==> config.mk <==
export PLATFORM = asap7
export DESIGN_NAME = imm_extend_pipe_flat
export DESIGN_NICKNAME = d
export VERILOG_FILES = /design/src/rtl/imm_ext_pkg.sv /design/src/rtl/imm_extend_pipe_if.sv /design/src/rtl/imm_ext_core.sv /design/src/rtl/imm_extend_pipe.sv /design/src/flat_wrapper.sv
export SDC_FILE = /design/constraint.sdc
export NUM_CORES = 1
export LEC_CHECK = 0
export BUFFER_PORTS_ARGS = -buffer_cell BUFx2_ASAP7_75t_R
export CAP_MARGIN = 20
export CORE_MARGIN = 1
export CORE_UTILIZATION = 41
export CORNER = TC
export DETAILED_ROUTE_END_ITERATION = 16
export GPL_TIMING_DRIVEN = 1
export MAX_ROUTING_LAYER = M5
export PLACE_DENSITY = 0.61
export REMOVE_ABC_BUFFERS = 1
export SYNTH_ARGS = -nofsm -noshare
export SYNTH_HDL_FRONTEND = slang
export SYNTH_HIERARCHICAL = 1
export SYNTH_MINIMUM_KEEP_SIZE = 0
export SYNTH_SLANG_ARGS = --single-unit
==> constraint.sdc <==
# times in ps, capacitances in fF
create_clock -name clk_i -period 220 [get_ports clk_i]
set_input_delay 33 -clock clk_i [delete_from_list [all_inputs] [get_ports clk_i]]
set_output_delay 33 -clock clk_i [all_outputs]
set_load 5 [all_outputs]
==> src/rtl/imm_ext_pkg.sv <==
// Shared types, default widths and a parameter-legality helper for the immediate extender.
package imm_ext_pkg;

  typedef enum logic [1:0] {
    EXT_ZERO    = 2'b00,
    EXT_SIGN_LO = 2'b01,
    EXT_SIGN    = 2'b10,
    EXT_SHIFT   = 2'b11
  } ext_sel_e;

  localparam int IMM_W_DEF     = 20;
  localparam int DATA_W_DEF    = 32;
  localparam int SEXT_LO_W_DEF = 16;
  localparam int SHIFT_AMT_DEF = 2;
  localparam int CNT_W_DEF     = 8;

  // True when the extended operand can hold the widest (shifted) result.
  function automatic bit widths_ok(input int imm_w, input int data_w,
                                   input int sext_lo_w, input int shift_amt);
    return (imm_w > 0) && (sext_lo_w > 0) && (sext_lo_w <= imm_w) &&
           (shift_amt >= 0) && (data_w >= imm_w + shift_amt);
  endfunction

endpackage

==> src/rtl/imm_extend_pipe_if.sv <==
// Decode->execute immediate bus: input handshake, output handshake and debug status.
interface imm_extend_pipe_if
  import imm_ext_pkg::*;
#(
  parameter int IMM_W  = IMM_W_DEF,
  parameter int DATA_W = DATA_W_DEF,
  parameter int CNT_W  = CNT_W_DEF
);
  logic              in_valid_i;
  logic              in_ready_o;
  logic [1:0]        ext_sel_i;
  logic [IMM_W-1:0]  imm_i;
  logic              out_valid_o;
  logic              out_ready_i;
  logic [DATA_W-1:0] imm_ext_o;
  logic              illegal_o;
  logic [CNT_W-1:0]  illegal_cnt_o;

  modport master (
    output in_valid_i, ext_sel_i, imm_i, out_ready_i,
    input  in_ready_o, out_valid_o, imm_ext_o, illegal_o, illegal_cnt_o
  );

  modport slave (
    input  in_valid_i, ext_sel_i, imm_i, out_ready_i,
    output in_ready_o, out_valid_o, imm_ext_o, illegal_o, illegal_cnt_o
  );
endinterface

==> src/rtl/imm_ext_core.sv <==
// Combinational mode decode and extension of the immediate field.
// Mode 11 behaviour depends on IMM_EXT_SHIFT_MODE_EN (shifted sign-extend when defined, illegal otherwise).
module imm_ext_core
  import imm_ext_pkg::*;
#(
  parameter int IMM_W     = IMM_W_DEF,
  parameter int DATA_W    = DATA_W_DEF,
  parameter int SEXT_LO_W = SEXT_LO_W_DEF,
  parameter int SHIFT_AMT = SHIFT_AMT_DEF
) (
  input  logic [IMM_W-1:0]  imm_i,
  input  ext_sel_e          sel_i,
  output logic [DATA_W-1:0] ext_o,
  output logic              illegal_o
);

  if (!widths_ok(IMM_W, DATA_W, SEXT_LO_W, SHIFT_AMT)) begin : g_bad_widths
    $error("imm_ext_core: illegal IMM_W/DATA_W/SEXT_LO_W/SHIFT_AMT combination");
  end

  logic signed [SEXT_LO_W-1:0] imm_lo;
  logic signed [IMM_W-1:0]     imm_s;

  assign imm_lo = imm_i[SEXT_LO_W-1:0];
  assign imm_s  = imm_i;

  always_comb begin
    ext_o     = '0;
    illegal_o = 1'b0;
    case (sel_i)
      EXT_ZERO:    ext_o = DATA_W'(imm_i);
      EXT_SIGN_LO: ext_o = DATA_W'(imm_lo);
      EXT_SIGN:    ext_o = DATA_W'(imm_s);
      EXT_SHIFT: begin
`ifdef IMM_EXT_SHIFT_MODE_EN
        ext_o = DATA_W'(imm_s) << SHIFT_AMT;
`else
        illegal_o = 1'b1;
`endif
      end
      default: illegal_o = 1'b1;
    endcase
  end

endmodule

==> src/rtl/imm_extend_pipe.sv <==
// Registered immediate extender with a one-entry skid buffer and saturating illegal-mode counter.
// Build option IMM_EXT_SHIFT_MODE_EN enables mode 11 (see imm_ext_core).
module imm_extend_pipe
  import imm_ext_pkg::*;
#(
  parameter int IMM_W     = IMM_W_DEF,
  parameter int DATA_W    = DATA_W_DEF,
  parameter int SEXT_LO_W = SEXT_LO_W_DEF,
  parameter int SHIFT_AMT = SHIFT_AMT_DEF,
  parameter int CNT_W     = CNT_W_DEF
) (
  input  logic              clk_i,
  input  logic              rst_i,
  imm_extend_pipe_if.slave  bus
);

  logic [DATA_W-1:0] ext_c;
  logic              ill_c;
  logic              in_xfer;

  logic              out_vld_q, out_vld_d;
  logic [DATA_W-1:0] out_data_q, out_data_d;
  logic              out_ill_q, out_ill_d;
  logic              skid_vld_q, skid_vld_d;
  logic [DATA_W-1:0] skid_data_q, skid_data_d;
  logic              skid_ill_q, skid_ill_d;
  logic [CNT_W-1:0]  cnt_q, cnt_d;

  imm_ext_core #(
    .IMM_W    (IMM_W),
    .DATA_W   (DATA_W),
    .SEXT_LO_W(SEXT_LO_W),
    .SHIFT_AMT(SHIFT_AMT)
  ) u_core (
    .imm_i    (bus.imm_i),
    .sel_i    (ext_sel_e'(bus.ext_sel_i)),
    .ext_o    (ext_c),
    .illegal_o(ill_c)
  );

  // Ready comes straight from the skid flag so upstream never sees out_ready_i combinationally.
  assign in_xfer = bus.in_valid_i & ~skid_vld_q;

  always_comb begin
    out_vld_d   = out_vld_q;
    out_data_d  = out_data_q;
    out_ill_d   = out_ill_q;
    skid_vld_d  = skid_vld_q;
    skid_data_d = skid_data_q;
    skid_ill_d  = skid_ill_q;
    cnt_d       = cnt_q;

    if (skid_vld_q) begin
      // Skid only fills while the output is stalled, so out_vld_q is already 1 here.
      if (bus.out_ready_i) begin
        out_data_d = skid_data_q;
        out_ill_d  = skid_ill_q;
        skid_vld_d = 1'b0;
      end
    end else if (!out_vld_q || bus.out_ready_i) begin
      out_vld_d = in_xfer;
      if (in_xfer) begin
        out_data_d = ext_c;
        out_ill_d  = ill_c;
      end
    end else if (in_xfer) begin
      skid_vld_d  = 1'b1;
      skid_data_d = ext_c;
      skid_ill_d  = ill_c;
    end

    if (in_xfer && ill_c && (cnt_q != {CNT_W{1'b1}})) begin
      cnt_d = cnt_q + 1'b1;
    end
  end

  always_ff @(posedge clk_i or posedge rst_i) begin
    if (rst_i) begin
      out_vld_q   <= 1'b0;
      out_data_q  <= '0;
      out_ill_q   <= 1'b0;
      skid_vld_q  <= 1'b0;
      skid_data_q <= '0;
      skid_ill_q  <= 1'b0;
      cnt_q       <= '0;
    end else begin
      out_vld_q   <= out_vld_d;
      out_data_q  <= out_data_d;
      out_ill_q   <= out_ill_d;
      skid_vld_q  <= skid_vld_d;
      skid_data_q <= skid_data_d;
      skid_ill_q  <= skid_ill_d;
      cnt_q       <= cnt_d;
    end
  end

  assign bus.in_ready_o    = ~skid_vld_q;
  assign bus.out_valid_o   = out_vld_q;
  assign bus.imm_ext_o     = out_data_q;
  assign bus.illegal_o     = out_ill_q;
  assign bus.illegal_cnt_o = cnt_q;

endmodule

==> src/flat_wrapper.sv <==
// flat-port wrapper written by rule: the top's interface ports become plain ports
module imm_extend_pipe_flat import imm_ext_pkg::*;
#(
  parameter int IMM_W     = IMM_W_DEF,
  parameter int DATA_W    = DATA_W_DEF,
  parameter int SEXT_LO_W = SEXT_LO_W_DEF,
  parameter int SHIFT_AMT = SHIFT_AMT_DEF,
  parameter int CNT_W     = CNT_W_DEF
)
  (clk_i, rst_i, bus_in_valid_i, bus_ext_sel_i, bus_imm_i, bus_out_ready_i, bus_in_ready_o, bus_out_valid_o, bus_imm_ext_o, bus_illegal_o, bus_illegal_cnt_o);
  imm_extend_pipe_if #(.IMM_W(IMM_W), .DATA_W(DATA_W), .CNT_W(CNT_W)) bus_i ();
  input  logic clk_i;
  input  logic rst_i;
  input wire logic [$bits(bus_i.in_valid_i)-1:0] bus_in_valid_i;
  input wire logic [$bits(bus_i.ext_sel_i)-1:0] bus_ext_sel_i;
  input wire logic [$bits(bus_i.imm_i)-1:0] bus_imm_i;
  input wire logic [$bits(bus_i.out_ready_i)-1:0] bus_out_ready_i;
  output wire logic [$bits(bus_i.in_ready_o)-1:0] bus_in_ready_o;
  output wire logic [$bits(bus_i.out_valid_o)-1:0] bus_out_valid_o;
  output wire logic [$bits(bus_i.imm_ext_o)-1:0] bus_imm_ext_o;
  output wire logic [$bits(bus_i.illegal_o)-1:0] bus_illegal_o;
  output wire logic [$bits(bus_i.illegal_cnt_o)-1:0] bus_illegal_cnt_o;
  assign bus_i.in_valid_i = bus_in_valid_i;
  assign bus_i.ext_sel_i = bus_ext_sel_i;
  assign bus_i.imm_i = bus_imm_i;
  assign bus_i.out_ready_i = bus_out_ready_i;
  assign bus_in_ready_o = bus_i.in_ready_o;
  assign bus_out_valid_o = bus_i.out_valid_o;
  assign bus_imm_ext_o = bus_i.imm_ext_o;
  assign bus_illegal_o = bus_i.illegal_o;
  assign bus_illegal_cnt_o = bus_i.illegal_cnt_o;
  imm_extend_pipe #(.IMM_W(IMM_W), .DATA_W(DATA_W), .SEXT_LO_W(SEXT_LO_W), .SHIFT_AMT(SHIFT_AMT), .CNT_W(CNT_W)) u_core (.clk_i(clk_i), .rst_i(rst_i), .bus(bus_i));
endmodule
==> results.tsv, run 1 <==
metric	value	unit
Pins Over Slew Limit	0	
hold slack	9.21	ps
final clock skew	3.63	ps
row count	43	
post-synth top area cell	DFFASRHQNx1	
1st-iter DRT viols	46	
Synth-to-Final Area Change	28.5	%
combinational fraction of design power	45.4	%
Int Power	1.11	mW
fin worst setup slack	-12.6	ps
kind of critical path	flip-flop to flip-flop	
crit end category	flip-flop	
Die W	13.9	um
Least-Margin Pin Slew	77.1	ps
Synth cell types	28	
WP data arrival	279	ps
pwr dens	23400	nW/um2
Crit path required time	266	ps
worst-skew pair later-pin latency	62	ps
# diodes	0	
worst-path maximum fanout	6	
slew margin rel.	75.9	%
top cell type's share of synthesized area	49.3	%
DR vias	3871	
port bufs	68	
Fillers	741	
register area share after synthesis	49.3	%
number of hold violations in the final report	0	
peak supply drop	8.92	mV
leakage	55.5	nW
vias in the first global route	3847	
fmax	4.30	GHz
final period utilization	106	%
number of vias per cell	5.73	
clk slew on worst S/H paths	23	ps
Layout Utilization	54.5	%
max_cap viols	0	
Area contributors post-synth	DFFASRHQNx1, OA21x2, NAND2x1, AO21x1, NOR2x1	
io pins	69	
die area	194	um2
Sw Share	36.5	%
clk sinks	76	
failing checks	setup timing	
initial core utilization	42.4	%
total gr overflow	0	
Core ar.	138	um2
Max H-tree Level	3	
Routed WL per cell	1.60	um
NumNets Final	610	
final WL	1.08	mm
pin count of the biggest net entering global routing	41	
Synth Instances	413	
worst hold-check path type	primary input to flip-flop	
count of final setup violators	70	
Placer Congestion	0.546	
post-route ant nets	0	
status	finished with violations	
first-pass GRT wire length	1.79	mm
cts bufs inserted	9	
Final min period	233	ps
Yosys warning count	34	
Chip Height	13.9	um
mapped cell area	58.5	um2
First-pass DRT Iterations	3	
Clock Tree Root	BUFx4	
sequential power share	38.8	%
hpwl dp	714	um
Total GRT Usage	9.24	%
hold path cells	3	
layout cell share with drive strength beyond 1	43.0	%
crit path launch type	flip-flop	
Synth Flop Type	DFFASRHQNx1	
clk buf depth	2	
sw power	0.642	mW
ys async rst share	100	%
Synth Area per Inst	0.142	um2
RSZ-0062 raised after global routing	true	
DRC errors left	0	
synthesis-stage register bit count	76	
CTS tree	built	
most frequent cells after synthesis	DFFASRHQNx1, NAND2x1, OA21x2, INVx1	
most frequent cell after synthesis	DFFASRHQNx1	
clock share of power	15.8	%
R2R cell count	5	
worst paths after layout:
path,from,end,slack [ps]
min,bus_imm_i[11],u_core/skid_data_q[11],9
max,u_core/skid_vld_q,u_core/skid_data_q[26],-13
min reg2reg,u_core/skid_ill_q,u_core/skid_ill_q,70
min in group asynchronous,rst_i,u_core/bus.imm_ext_o[3],12
max in group asynchronous,rst_i,u_core/bus.imm_ext_o[9],123
max reg2reg,u_core/skid_vld_q,u_core/skid_data_q[26],-13
power by group through the flow:
stage                     Sequential, mW  Combinational, mW  Clock [mW]
after detailed placement           0.688              0.704           0
after floorplan                    0.689              0.521           0
after global placement             0.686              0.700           0
after CTS                          0.677              0.756       0.284
after global routing               0.690              0.833       0.295
final                              0.681              0.797       0.278
layout make-up:
class	instances	area (um2)	share of cell area [%]
tap	86	2.51	3.34
inverter	50	2.36	3.15
multi-input combinational	252	24.8	33.1
sequential	76	28.8	38.4
tie	76	3.32	4.43
clock buffer	16	1.79	2.39
timing repair buffer	119	11.5	15.3
repair_timing:
| item | 4_1_cts | 5_1_grt |
|---|---|---|
| hold buffers | 4 | 0 |
| resized for setup | 28 | 37 |
| setup endpoints to repair | 78 | 79 |
| setup buffers | 10 | 4 |
| cloned | 3 | 2 |
| endpoints found under the hold margin | 13 | 0 |
| pin swaps | 3 | 4 |
through the flow:
step	cells	total power, mW	instance area, um2	TNS, ps	setup WS [ps]
global placement	636	1.39	69.1	-212	-10.5
floorplan	454	1.21	58.6	-16883	-245
global route	675	1.82	75.1	-1059	-18.7
detailed placement	636	1.39	69.1	-343	-10.6
CTS	669	1.72	73.2	-395	-12.5
finish	675	1.76	75.1	-623	-12.6
logic make-up after synthesis:
group,synth area share [%]
other,0.0748
xor gates and xnor gates,0.823
AOI/OAI and AO/OA,18.9
DFF,49.3
and+or+nand+nor,21.8
buffers and inverters,9.10
placed cells by master, fill, tap and decap left out, types with 3 or more instances in the layout:
cell type and instances:
NAND2x1 62, AND2x2 9, BUFx12f 5, AND2x4 9
BUFx2 67, AO21x1 36, BUFx6f 18, NAND2x2 8
AO21x2 4, OR4x1 3, BUFx4 9, TIEHIx1 76
INVx2 8, DFFASRHQNx1 76, NOR2x1 36, INVx1 40
OA21x2 69, XNOR2x2 3, BUFx3 31
sequential cells by signal, indices dropped and copies added (netlist names):
register                  count
u_core/bus.out_valid_o        1
u_core/bus.illegal_o          1
u_core/skid_vld_q             1
u_core/skid_ill_q             1
u_core/skid_data_q           32
u_core/bus.illegal_cnt_o      8
u_core/bus.imm_ext_o         32
critical path: stages (launching register included):
cell	delay, ps
DFFASRHQNx1	71
NAND2x1	16
OR3x2	57
BUFx6f	34
NAND2x1	13
OA21x2	23
routing by layer:
metal / global-route usage, % / up-vias / wire length (um)
M6: - / 0 / 0
M2: 15.6 / 2133 / 435
M3: 14.2 / 143 / 532
M4: 2.13 / 42 / 70
M5: 2.78 / 0 / 40
M7: - / - / 0
M1: - / 1553 / -
No activity file was read; power rests on OpenSTA's default activity.
==> inputs of run 2 (changes only) <==
- CORE_MARGIN: 1 -> 0.75
==> results.tsv, run 2 (synthesis results as in run 1) <==
metric	value	unit	change
r2r endpoint	u_core/skid_data_q[20]		
crit path launch	u_core/skid_vld_q		
DP Area	69.3	um2	+0.21%
Core ar.	142	um2	+2.8%
pin count of the biggest net entering global routing	77		+88%
Chip Height	13.4	um	-3.6%
clk slew on worst S/H paths	24	ps	about the same
Pins Over Slew Limit	0		unchanged
worst hold-check path type	primary input to flip-flop		
Total GRT Usage	10.1	%	+0.83 points
cts bufs inserted	9		unchanged
pwr dens	23300	nW/um2	-0.25%
CP cell instances	BUFx3, NAND2x1, OR3x2, BUFx10, NAND2x1, OA21x2		
count of final setup violators	67		-4.3%
M3 wire len	521	um	-2.1%
die area	181	um2	-7.0%
Synth-to-Final Area Change	33.2	%	
WP data arrival	280	ps	about the same
crit path launch type	flip-flop		
DRC errors left	0		unchanged
Die W	13.4	um	-3.6%
dpl ws	-13.4	ps	-2.89 ps
fmax	4.29	GHz	about the same
Max H-tree Level	3		unchanged
worst-skew pair later-pin latency	63	ps	about the same
hold slack	8.07	ps	-1.14 ps
Reg2Reg Launch Point	u_core/skid_vld_q		
critical path depth in cells	6		+1
NumNets Final	624		+2.3%
Worst R2R Setup Slack	-13	ps	about the same
Layout Utilization	54.9	%	+0.46 points
post-route design area	77.8	um2	+3.6%
layout cell share with drive strength beyond 1	47.8	%	+4.9 points
leakage	57.4	nW	+3.5%
RSZ-0062 raised after global routing	true		
First-pass DRT Iterations	2		-1
number of vias per cell	5.80		+1.1%
Final min period	233	ps	+0.218 ps
crit-path leading delay family	simple AND/OR/NAND/NOR gates		
Clock Tree Root	BUFx4		
Crit path top cell by count	NAND2x1		
vias in the first global route	3976		+3.4%
R2R cell count	6		+1
number of hold violations in the final report	0		unchanged
# diodes	0		unchanged
total gr overflow	0		unchanged
peak supply drop	4.71	mV	-47%
io pins	69		unchanged
failing checks	setup timing		
fin worst setup slack	-12.8	ps	-0.218 ps
final clock skew	3.53	ps	-0.101 ps
worst setup path end	u_core/skid_data_q[20]		
post-route ant nets	0		unchanged
1st-iter DRT viols	87		+89%
slew margin rel.	55.4	%	-20 points
commonest cells after routing, fill and taps aside	DFFASRHQNx1, TIEHIx1, OA21x2, NAND2x1, BUFx3		
Crit path required time	267	ps	about the same
first-pass GRT wire length	1.78	mm	-0.22%
M2 WL	423	um	-2.8%
wire length on M4	69	um	-1.4%
CP peak stage delay	62	ps	-9 ps
clk buf depth	2		unchanged
final WL	1.05	mm	-2.4%
kind of critical path	flip-flop to flip-flop		
status	finished with violations		
WP buf/inv	2		+1
Routed WL per cell	1.53	um	-4.5%
row count	44		+2.3%
final period utilization	106	%	about the same
port bufs	68		unchanged
DR vias	4002		+3.4%
CP max stage cell	DFFASRHQNx1		
Fillers	797		+7.6%
Least-Margin Pin Slew	143	ps	+65.6 ps
crit end category	flip-flop		
initial core utilization	41.2	%	-1.2 points
Placer Congestion	0.565		+3.6%
hpwl dp	664	um	-7.0%
worst-path maximum fanout	12		+6
clk sinks	76		unchanged
TNS Setup	-568	ps	+55.1 ps
CTS tree	built		
max_cap viols	0		unchanged
run 2: cell types whose count changed in the layout (fill, tap and decap cells not counted), moves of 3 or more:
cell,change
BUFx3,+28
BUFx4f,+3
NOR2x1,-33
NOR2x2,+33
BUFx6f,-3
NAND2x1,+7
BUFx2,-19
NAND2x2,-7
run 2: where the power goes:
part	switching, mW	internal (mW)
clock network	0.143	0.118
registers	0.119	0.567
logic	0.419	0.448
run 2: timing repair:
item	4_1_cts	5_1_grt
gates resized for setup	58	44
hold buffers	2	1
pin swaps	2	7
endpoints found under the setup margin	81	93
cloned	7	0
setup buffers	14	15
hold endpoints to repair	2	1
run 2: routing by layer:
metal / share of wire, % / GRT usage [%]
M4: 6.6 / 2.16
M2: 40 / 17.1
M3: 49 / 15.6
M5: 3.7 / 3.08
M6: 0 / -
M7: 0 / -
run 2: how the worst min path moves through the flow:
stage,startpoint,end,slack [ps],cells past startpoint
6_report,bus_imm_i[13],u_core/skid_data_q[13],8,3
5_1_grt,bus_imm_i[13],u_core/skid_data_q[13],3,3
3_5_place_dp,bus_out_ready_i,u_core/skid_vld_q,54,2
4_1_cts,rst_i,u_core/bus.imm_ext_o[27],3,3
3_3_place_gp,bus_out_ready_i,u_core/skid_vld_q,54,2
2_1_floorplan,bus_out_ready_i,u_core/skid_vld_q,30,1
run 2: worst register-to-register path, stage by stage, from the launching register on:
cell         delay (ps)
DFFASRHQNx1          62
BUFx3                23
NAND2x1              11
OR3x2                47
BUFx10               34
NAND2x1              17
OA21x2               23
run 2: layout make-up:
type,instances,area [um2],share of cell area [%]
clock buffers,12,1.37,1.76
clock inverters,3,0.248,0.318
flip-flops and latches,76,28.8,37.0
well taps,88,2.57,3.30
inverters,50,2.33,3.00
multi-input cells,252,26.2,33.7
tie cells,76,3.32,4.27
repair buffers,133,13.0,16.7
run 2: through the flow:
step           std cells  total power [mW]
5_1_grt              690              1.88
4_1_cts              674              1.74
3_5_place_dp         639              1.39
6_report             690              1.82
2_1_floorplan        454              1.21
3_3_place_gp         639              1.39
==> inputs of run 3 (changes only) <==
- CAP_MARGIN: 20 -> default
- REMOVE_ABC_BUFFERS: 1 -> default
==> results.tsv, run 3 (synthesis results as in run 1) <==
metric	value	unit	change
status	finished with violations		
failing checks	setup timing		
Chip Height	13.4	um	unchanged
clk buf depth	2		unchanged
layout cell share with drive strength beyond 1	45.2	%	-2.6 points
Least-Margin Pin Slew	107	ps	-35.5 ps
fin cells	676		-2.0%
final WL	1.07	mm	+1.4%
Die W	13.4	um	unchanged
io pins	69		unchanged
Routed WL per cell	1.58	um	+3.5%
Crit path required time	264	ps	-3 ps
worst-skew pair later-pin latency	62	ps	about the same
Total GRT Usage	9.57	%	-0.50 points
Layout Utilization	53.8	%	-1.2 points
sw power	0.650	mW	-4.6%
NumNets Final	614		-1.6%
number of vias per cell	5.89		+1.6%
vias in the first global route	3866		-2.8%
Synth-to-Final Area Change	30.4	%	
M2 WL	434	um	+2.6%
pwr dens	22900	nW/um2	-1.8%
pin count of the biggest net entering global routing	39		-49%
fin worst setup slack	-19.8	ps	-6.91 ps
Final min period	240	ps	+6.91 ps
peak supply drop	4.52	mV	-4.0%
DR vias	3983		-0.47%
cts bufs inserted	9		unchanged
clk slew on worst S/H paths	21	ps	-3 ps
row count	44		unchanged
Max H-tree Level	3		unchanged
WP data arrival	284	ps	+4 ps
initial core utilization	41.2	%	unchanged
clock share of power	13.1	%	-1.3 points
max_cap viols	0		unchanged
1st-iter DRT viols	45		-48%
final period utilization	109	%	+3.1 points
count of final setup violators	69		+3.0%
DRC errors left	0		unchanged
slew margin rel.	66.5	%	+11 points
First-pass DRT Iterations	2		unchanged
clk sinks	76		unchanged
Core ar.	142	um2	unchanged
worst hold-check path type	primary input to asynchronous set/reset pin		
sequential power share	39.4	%	+1.6 points
port bufs	68		unchanged
kind of critical path	flip-flop to flip-flop		
Placed Cells	643		+0.63%
first-pass GRT wire length	1.71	mm	-4.0%
commonest cells after routing, fill and taps aside	DFFASRHQNx1, TIEHIx1, OA21x2, NAND2x1, BUFx2		
final clock skew	3.13	ps	-0.402 ps
crit path launch	u_core/skid_vld_q		
leakage	56.0	nW	-2.5%
crit end category	flip-flop		
M3 wire len	530	um	+1.7%
CTS tree	built		
wire length on M4	61	um	-12%
Reg2Reg Launch Point	u_core/skid_vld_q		
combinational fraction of design power	47.5	%	-0.3 points
Placer Congestion	0.555		-1.8%
Sw Share	37.3	%	-0.29 points
worst-path maximum fanout	38		+26
hpwl dp	711	um	+7.0%
total gr overflow	0		unchanged
RSZ-0062 raised after global routing	true		
Pins Over Slew Limit	0		unchanged
Int Power	1.09	mW	-3.4%
die area	181	um2	unchanged
fmax	4.17	GHz	-2.9%
post-route ant nets	0		unchanged
Clock Tree Root	BUFx4		
number of hold violations in the final report	0		unchanged
crit path launch type	flip-flop		
# diodes	0		unchanged
## run 3: cell types whose count changed in the layout (fill, tap and decap cells not counted), sizes merged
cell | before | now
INV | 53 | 50
BUF | 145 | 134
## run 3: worst max-delay path, cell delays in order (launching register included)
cell and delay [ps]:
DFFASRHQNx1 64, BUFx3 27, AO21x1 22, OA21x2 24
BUFx24 33, NOR2x2 15, AO21x1 18
## run 3: through the flow
step	instance area [um2]	setup TNS, ps	power, mW	setup WS, ps	hold WS, ps
after floorplan	63.4	-1956	1.26	-38.0	29.8
after global placement	70.6	-157	1.41	-6.08	54.4
after detailed placement	70.6	-306	1.41	-9.48	54.6
after CTS	72.9	-560	1.67	-14.8	6.93
after global routing	76.2	-1116	1.81	-22.0	6.34
final	76.2	-775	1.74	-19.8	9.09
## run 3: final timing paths
kind,endpoint,slack [ps],cells past startpoint
setup / recovery,u_core/bus.imm_ext_o[11],-20,6
hold / removal,u_core/bus.imm_ext_o[10],9,3
setup reg to reg,u_core/bus.imm_ext_o[11],-20,6
hold reg to reg,u_core/bus.illegal_cnt_o[7],59,1
max in group asynchronous,u_core/bus.imm_ext_o[18],132,4
min in group clk_i,u_core/skid_data_q[1],11,3
## run 3: layout make-up
| type | count | area, um2 |
|---|---|---|
| Timing Repair Buffer | 123 | 12.2 |
| Fill cell | 765 | 65.6 |
| Tie cell | 76 | 3.32 |
| Clock buffer | 11 | 1.27 |
| Multi-Input combinational cell | 252 | 25.7 |
| Sequential cell | 76 | 28.8 |
| Tap cell | 88 | 2.57 |
| Inverter | 50 | 2.36 |
## run 3: routing by layer
metal	GRT usage [%]	up-vias	share of wire, %
M1	-	1556	-
M2	16.4	2217	41
M3	14.4	161	50
M4	2.01	49	5.7
M5	3.43	0	3.8
M6	-	0	0
M7	-	-	0
## run 3: what timing repair did
item	CTS	global route
hold buffers	3	0
pin swaps	3	7
endpoints found under the setup margin	75	82
setup buffers	6	10
gates resized for setup	17	50
endpoints found under the hold margin	22	0
cloned	0	4
## run 3: power groups by stage
stage          Clock (mW)  Combinational, mW  Sequential (mW)
3_3_place_gp            0              0.715            0.691
5_1_grt             0.246              0.864            0.697
6_report            0.228              0.829            0.687
3_5_place_dp            0              0.720            0.693
4_1_cts             0.233              0.757            0.683
2_1_floorplan           0              0.571            0.694
